File: src/rtl/bus_arbiter.sv
// Round-robin owner of a shared tri-state bus with forced release
// after HOLD_MAX cycles and a one-cycle turnaround between drivers.
module bus_arbiter #(
  parameter int M        = 4,
  parameter int HOLD_MAX = 8,
  localparam int IW = (M > 1) ? $clog2(M) : 1,
  localparam int CW = $clog2(HOLD_MAX + 1)
) (
  input  logic          clk,
  input  logic          rst_n,
  input  logic [M-1:0]  req,
  output logic [M-1:0]  en,
  output logic [IW-1:0] grant_id,
  output logic          busy
);

  localparam logic [1:0] IDLE  = 2'd0;
  localparam logic [1:0] GRANT = 2'd1;
  localparam logic [1:0] TURN  = 2'd2;

  localparam logic [M-1:0] ONE = {{(M-1){1'b0}}, 1'b1};

  logic [1:0]    state;
  logic [IW-1:0] ptr;
  logic [IW-1:0] win;
  logic [IW-1:0] nxt_ptr;
  logic [CW-1:0] cnt;
  logic [CW-1:0] cnt_inc;
  logic          found;
  logic          rel;
  int            k;

  // First requester at or after ptr, wrapping past M-1.
  always_comb begin
    found = 1'b0;
    win   = '0;
    k     = 0;
    for (int i = 0; i < M; i++) begin
      k = int'(ptr) + i;
      if (k >= M) k = k - M;
      if (!found && req[k]) begin
        found = 1'b1;
        win   = k[IW-1:0];
      end
    end
  end

  assign cnt_inc = cnt + CW'(1);
  assign rel     = !req[grant_id] ||
                   (cnt_inc == CW'(HOLD_MAX));
  assign nxt_ptr = (grant_id == IW'(M - 1)) ?
                   '0 : grant_id + IW'(1);

  always_ff @(posedge clk or negedge rst_n) begin
    if (!rst_n) begin
      state    <= IDLE;
      en       <= '0;
      grant_id <= '0;
      busy     <= 1'b0;
      ptr      <= '0;
      cnt      <= '0;
    end else begin
      unique case (state)
        IDLE, TURN: begin
          if (found) begin
            state    <= GRANT;
            en       <= ONE << win;
            grant_id <= win;
            cnt      <= '0;
            busy     <= 1'b1;
          end else begin
            state <= IDLE;
            en    <= '0;
            busy  <= 1'b0;
          end
        end
        GRANT: begin
          cnt <= cnt_inc;
          if (rel) begin
            state <= TURN;
            en    <= '0;
            ptr   <= nxt_ptr;
          end
        end
        default: begin
          state <= IDLE;
          en    <= '0;
          busy  <= 1'b0;
        end
      endcase
    end
  end

endmodule

File: config.mk
export PLATFORM = ihp-sg13g2
export DESIGN_NAME = bus_arbiter
export DESIGN_NICKNAME = d
export VERILOG_FILES = /design/src/rtl/bus_arbiter.sv
export SDC_FILE = /design/constraint.sdc
export NUM_CORES = 1
export LEC_CHECK = 0
export BUFFER_PORTS_ARGS = -buffer_cell sg13g2_buf_2
export CAP_MARGIN = 20
export CORE_AREA = 18 18 81 84
export CTS_CLUSTER_DIAMETER = 40
export DETAILED_ROUTE_END_ITERATION = 7
export DIE_AREA = 0 0 99 102
export HOLD_SLACK_MARGIN = 0.03
export MAX_ROUTING_LAYER = Metal4
export PLACE_DENSITY_LB_ADDON = 0.12
export SYNTH_ARGS = -nofsm -noshare
export SYNTH_HDL_FRONTEND = slang
export SYNTH_SLANG_ARGS = --single-unit
File: constraint.sdc
create_clock -name clk -period 2.1 [get_ports clk]
set_input_delay 0.21 -clock clk [delete_from_list [all_inputs] [get_ports clk]]
set_output_delay 0.21 -clock clk [all_outputs]
set_load 0.005 [all_outputs]
==> metrics, run 1 <==
IO Pins=13; Die Wd=between 90 and 100 µm; Power Internal=~760 µW; vias in the first global route=668; Core Area=4010 µm²; FMAX=around 1.0 GHz; sequential power share=approximately three fifths; Fin Hold WS=about 0.19 ns; Avg Inst Size Synth=approximately 18 µm²; pin count of the biggest net entering global routing=9; grt ovf=0; Mapped Cells=78; Synth cell types=23; Hold Buf Count CTS=0; crit-path leading delay family=compound AO/OA/AOI/OAI gates; sw power=about 280 µW; Crit path required time=~2.2 ns; Tapcells=0; post-synthesis cell type with the largest combined area=dfrbpq_1; PortBufs=12; DRT Wirelength=2.32 mm; synthesized flop and latch total=15; crit path DAT=between 1 and 1.5 ns; Vert. Die Dim=102 µm; top cell type's share of synthesized area=between 50% and 60%; Cell Count, Final, Fillers Out=just under 100; first-pass GRT wire length=approximately 3.8 mm; first-iteration detailed-routing DRC count=29; PwrDens=655 nW/µm²; Tmin final=between 0.9 and 1 ns; P_leak=about 160 nW; Ant. Diodes=0; final hold viol count=0; Initial Util=35.6%; All-Layer GR Usage=between 4 and 5%; Clock Skew=slightly below 0.006 ns; Area contributors post-synth=dfrbpq_1 52%, mux2_1 8.9%, o21ai_1 7.0%, nor3_2 3.4%, nand3_1 3.2%; DR pass1 iterations=2; CP Max Fanout=5; post-CTS setup buffers=0; YS warnings=1; most common cell in the netlist=dfrbpq_1; fin util=around two fifths; clock power share=between 10% and 20%; worst-margin pin slew=roughly 0.31 ns; clock input transition at the sequential cells of the worst setup and hold paths=0.05 ns; Buf+Inv Stages, Crit Path=0; Gate power share=30.2%; Max clock buf depth=2; RSZ-0062 raised after global routing=false; Vias=approximately 600; Syn Nets=84; Routed Antenna Nets=0; max-fanout violation count=0; CTS tree=done; Via density=~6; fin nets=roughly 110; Fin Setup TNS=0 ns; Mapped Area=1430 µm²; Max Cap Viol=0; most common library cells after synthesis=15 x dfrbpq_1, 11 x o21ai_1, 7 x mux2_1; Min-Delay Path Class=in2async; Max IR drop VDD=about 3.3 mV; Remaining DRCs=0; initial antenna violation count=0; fraction of layout cells with a size suffix above 1=between 20% and 30%; global placement routability congestion=just over 0.6; CP Launch Type=flop; crit-path max cell delay=~0.28 ns; post-layout worst setup margin=between 1 and 1.5 ns; relative slew slack=between 80 and 90%; cell count after placement=92; Final Cycle Share=between 40% and 50%; crit path capture type=flop; overall power=1.05 mW; DP Area=between 1500 and 2000 µm²; Final Setup Violations=0; Post-Place Setup Slack=1.09 ns; number of buffers created by CTS=5; Synth Flop Type=dfrbpq_1; Switching Share=27.0%; Clock Latency Late Sink=0.18 ns; Final Max Tran Viols=0; clk sinks=15; run status=complete, no violations; CP Class=reg2reg; clock root cell=buf_2; CTS resizes=0; Design Area, Final=1600 µm²; sequential area share after synthesis=around half; # H-tree levels=2; Area Overhead vs Synth=12.2%; Crit-path slowest cell=a221oi_1; Die Area=10100 µm²; # rows=17; routed len/inst=23.7 µm; HPWL after DPL=between 1.5 and 2 mm; cell chain of the critical path=nand2_2, a221oi_1, or3_1, o21ai_1; r2r setup slk=1.14 ns
path summary, 6_finish.rpt:
check,start,end,cells past startpoint
worst max-delay path,ptr[1]$_DFFE_PN0P_,grant_id[1]$_DFFE_PN0P_,4
worst min-delay path,rst_n,grant_id[1]$_DFFE_PN0P_,1
worst max register to register,ptr[1]$_DFFE_PN0P_,grant_id[1]$_DFFE_PN0P_,4
worst min register to register,en[2]$_DFFE_PN0P_,en[2]$_DFFE_PN0P_,2
max in group asynchronous,rst_n,ptr[0]$_DFFE_PN0P_,3
min in group clk,en[2]$_DFFE_PN0P_,en[2]$_DFFE_PN0P_,2
cell usage in the layout, fill, tap and decap left out, drive strengths merged:
cell type  count
xor2           2
nand2b         2
nor4           1
dfrbpq        15
a221oi         1
a21oi          3
or4            1
a21o           3
nor2           4
nor3           4
inv            7
nand3          5
or3            1
xnor2          1
nand2          4
mux2           7
buf           19
o21ai         11
nor2b          3
and3           2
or2            2
flip-flops by register name, indices dropped and copies added (netlist names):
| name | flops |
|---|---|
| busy | 1 |
| cnt | 4 |
| en | 4 |
| grant_id | 2 |
| ptr | 2 |
| state | 2 |
per-layer routing:
metal   global-route usage, %  vias to the layer above  wire (µm)
Metal1                      -                      325          -
Metal5                      -                        -          0
Metal4                      0                        0          0
Metal3                   6.50                        0       1230
Metal2                   7.85                      277       1090
worst reg2reg max path, stage by stage, from the launching register on:
cell and delay, ns:
dfrbpq_1 0.25, nand2_2 0.08, a221oi_1 0.28, or3_1 0.18, o21ai_1 0.06
final cells by class:
cell class                      instances  area [µm²]
Clock buffer                            5        45.4
Clock inverter                          1        5.44
Fill cell                             261        2410
Inverter                                6        32.7
Multi-Input combinational cell         57         659
Sequential cell                        15         735
Timing Repair Buffer                   14         123
kinds of logic (layout without fill, tap and decap cells):
kind of cell / after synthesis / after routing / synth area share [%]
buf+inv: 6 / 26 / 2.29
mux: 7 / 7 / 8.91
compound gates: 18 / 18 / 12.6
simple gates: 29 / 29 / 21.6
flops: 15 / 15 / 51.5
xor+xnor: 3 / 3 / 3.05
power by group through the flow:
| stage | logic, mW | clock network [mW] | registers [mW] |
|---|---|---|---|
| 2_1_floorplan | 0.224 | 0 | 0.611 |
| 5_1_grt | 0.353 | 0.127 | 0.637 |
| 6_report | 0.316 | 0.113 | 0.619 |
| 3_5_place_dp | 0.322 | 0 | 0.628 |
| 4_1_cts | 0.324 | 0.115 | 0.623 |
| 3_3_place_gp | 0.328 | 0 | 0.627 |
Power figures use the tool's default switching activity.
==> run 2, diff against run 1 <==
- ABC_AREA: unset -> 1
- CORE_AREA: 18 18 81 84 -> unset
- CORE_UTILIZATION: unset -> 40
- DIE_AREA: 0 0 99 102 -> unset
- clock period: 2.1 -> 0.8 ns (I/O delays scaled with it)
==> metrics, run 2 <==
Post-Place Setup Slack=-0.323 ns (was 1.09 ns); number of buffers created by CTS=5 (unchanged); crit-path leading delay family=simple AND/OR/NAND/NOR gates (was compound AO/OA/AOI/OAI gates); relative slew slack=91.8% (was 87.8%); CP Class=reg2reg (unchanged); P_leak=120 nW (was 156 nW); cell chain of the critical path=buf_8, xnor2_1, buf_1, nand4_1, nand3_1, buf_2, nand3_1, nand2_1 (was nand2_2, a221oi_1, or3_1, o21ai_1); crit-path max cell delay=0.25 ns (was 0.28 ns); sequential area share after synthesis=42.1% (was 51.5%); grt ovf=0 (unchanged); cell count after placement=202 (was 92); Cell Count, Final, Fillers Out=223 (was 98); failing checks=negative setup slack; Core Area=4230 µm² (was 4010 µm²); top cell type's share of synthesized area=42.1% (was 51.5%); sequential power share=35.8% (was 59.1%); xor/xnor share of the synthesized area=2.50% (was 3.05%); worst-margin pin slew=0.206 ns (was 0.305 ns); commonest cells after routing, fill and taps aside=61 x buf_1, 37 x nand2_1, 24 x buf_2 (was 17 x buf_2, 15 x dfrbpq_1, 11 x o21ai_1); area share of and/or/nand/nor cells after synthesis=38.5% (was 21.6%); global placement routability congestion=0.605 (was 0.608); RSZ-0062 raised after global routing=true (was false); Compound-Gate Fraction of Synth Area=9.37% (was 12.6%); clock input transition at the sequential cells of the worst setup and hold paths=0.05 ns (about the same); Tmin final=1.15 ns (was 0.959 ns); biggest regs=cnt (4), en (4) (unchanged); routed len/inst=17.0 µm (was 23.7 µm); area of the multi-input gates=943 µm² (was 659 µm²); Synth Flop Type=dfrbpq_1 (unchanged); Fin Hold WS=0.0878 ns (was 0.190 ns); Fillers=255 (was 261); multiplexer share of the synthesized area=0% (was 8.91%); IO Pins=13 (unchanged); clk sinks=15 (unchanged); PwrDens=1800 nW/µm² (was 655 nW/µm²); Vias=1130 (was 602); Power Internal=2.78 mW (was 765 µW); Tapcells=0 (unchanged); Final Setup Violations=15 (was 0); vias in the first global route=1120 (was 668); Register Area=737 µm² (was 735 µm²); Avg Inst Size Synth=12.8 µm² (was 18.3 µm²); Fin Setup TNS=-4.01 ns (was 0 ns); Min-Delay Path Class=in2async (unchanged); CTS tree=done (unchanged); Area Overhead vs Synth=41.8% (was 12.2%); initial antenna violation count=0 (unchanged); fin util=58.5% (was 39.9%); synthesized flop and latch total=15 (unchanged); Die Area=10200 µm² (was 10100 µm²); Switching Share=37.6% (was 27.0%); Mapped Cells=136 (was 78); sw power=1.68 mW (was 283 µW); max-fanout violation count=0 (unchanged); Max Cap Viol=0 (unchanged); Clock Latency Late Sink=0.19 ns (was 0.18 ns); CP Launch Type=flop (unchanged); Synth cell types=18 (was 23); # rows=17 (unchanged); first-iteration detailed-routing DRC count=72 (was 29); Mapped Area=1740 µm² (was 1430 µm²); Remaining DRCs=0 (unchanged); DR pass1 iterations=4 (was 2); final hold viol count=0 (unchanged); Syn Nets=142 (was 84); Initial Util=41.3% (was 35.6%); fin nets=228 (was 105); FMAX=0.873 GHz (was 1.04 GHz); run status=finished with violations (was complete, no violations); Max clock buf depth=2 (unchanged); Crit path required time=0.87 ns (was 2.17 ns); Via density=5.07 (was 6.14); clock power share=7.5% (was 10.8%); Area contributors post-synth=dfrbpq_1 42%, nand2_1 19%, o21ai_1 7.3%, nor2_1 7.1%, nand3_1 5.2% (was dfrbpq_1 52%, mux2_1 8.9%, o21ai_1 7.0%, nor3_2 3.4%, nand3_1 3.2%); Buf+Inv Stages, Crit Path=3 (was 0); HPWL after DPL=2.90 mm (was 1.81 mm); PortBufs=12 (unchanged); Gate power share=56.8% (was 30.2%); most common cell in the netlist=nand2_1 (was dfrbpq_1); post-layout worst setup margin=-0.345 ns (was 1.14 ns); # H-tree levels=2 (unchanged); Clock Skew=0.00913 ns (was 0.00579 ns); pin count of the biggest net entering global routing=8 (was 9); first-pass GRT wire length=6.31 mm (was 3.79 mm); All-Layer GR Usage=7.59% (was 4.92%); crit path capture type=flop (unchanged); Die Wd=101 µm (was 99 µm); CP Max Fanout=7 (was 5); YS warnings=1 (unchanged); Crit path top cell by count=nand3_1; Hold Buf Count CTS=0 (unchanged); most common library cells after synthesis=46 x nand2_1, 17 x nor2_1, 15 x dfrbpq_1 (was 15 x dfrbpq_1, 11 x o21ai_1, 7 x mux2_1); DRT Wirelength=3.79 mm (was 2.32 mm); commonest non-fill, non-tap cell in the layout=buf_1 (was buf_2); clock root cell=buf_2 (unchanged); Max IR drop VDD=16.3 mV (was 3.27 mV); crit path DAT=1.22 ns (was 1.02 ns); Final Cycle Share=143% (was 45.7%); fraction of layout cells with a size suffix above 1=25.1% (was 23.5%); post-synthesis cell type with the largest combined area=dfrbpq_1 (unchanged); Ant. Diodes=0 (unchanged); Vert. Die Dim=101 µm (was 102 µm); Crit-path slowest cell=dfrbpq_2 (was a221oi_1); largest family of logic cells by synthesized area=simple AND/OR/NAND/NOR gates (unchanged); Final Max Tran Viols=0 (unchanged); Routed Antenna Nets=0 (unchanged)
run 2: per-layer routing:
metal	GRT usage [%]	part of all wire, %	routed length, µm
Metal2	14.1	56	2120
Metal3	8.12	41	1550
Metal4	0.331	3.1	119
Metal5	-	0	0
run 2: kinds of logic (layout without fill, tap and decap cells):
logic type	after synthesis	count (layout)
AND/OR/NAND/NOR	85	85
flip-flops	15	15
buffers and inverters	15	102
XOR/XNOR	3	3
AO/OA/AOI/OAI	18	18
run 2: through the flow:
step	power, mW	instance area (µm²)
after floorplan	2.89	1760
after global placement	3.78	2250
after detailed placement	3.80	2250
after CTS	4.28	2390
after global routing	4.86	2470
final	4.46	2470
run 2: what timing repair did:
item / 4_1_cts / 5_1_grt
pin swaps: 5 / 8
setup endpoints to repair: 15 / 16
setup buffers: 5 / 8
resized for setup: 13 / 9
run 2: layout make-up:
type	count	share of cell area, %
clock buffers	7	2.42
repair buffers	80	25.8
clock inverters	1	0.220
inverters	14	3.60
flip-flops and latches	15	29.8
multi-input cells	106	38.2
run 2: final timing paths:
check,startpoint,endpoint,slack [ns],cells after the start
worst max-delay path,ptr[0]$_DFFE_PN0P_,en[2]$_DFFE_PN0P_,-0.35,8
worst min-delay path,rst_n,en[1]$_DFFE_PN0P_,0.09,1
worst max register to register,ptr[0]$_DFFE_PN0P_,en[2]$_DFFE_PN0P_,-0.35,8
worst min register to register,en[0]$_DFFE_PN0P_,en[0]$_DFFE_PN0P_,0.30,2
max in group asynchronous,rst_n,state[1]$_DFFE_PN0P_,0.43,2
min in group clk,en[0]$_DFFE_PN0P_,en[0]$_DFFE_PN0P_,0.30,2
run 2: power by group through the flow:
| stage | clock, mW | combinational, mW | sequential [mW] |
|---|---|---|---|
| CTS | 0.346 | 2.34 | 1.59 |
| global placement | 0 | 2.18 | 1.60 |
| global route | 0.390 | 2.85 | 1.62 |
| floorplan | 0 | 1.29 | 1.60 |
| finish | 0.333 | 2.53 | 1.59 |
| detailed placement | 0 | 2.20 | 1.60 |
run 2: worst reg2reg max path, stage delays in order, from the launching register on:
cell and delay (ns):
dfrbpq_2 0.25, buf_8 0.10, xnor2_1 0.11, buf_1 0.12, nand4_1 0.13, nand3_1 0.10, buf_2 0.09, nand3_1 0.08
nand2_1 0.04
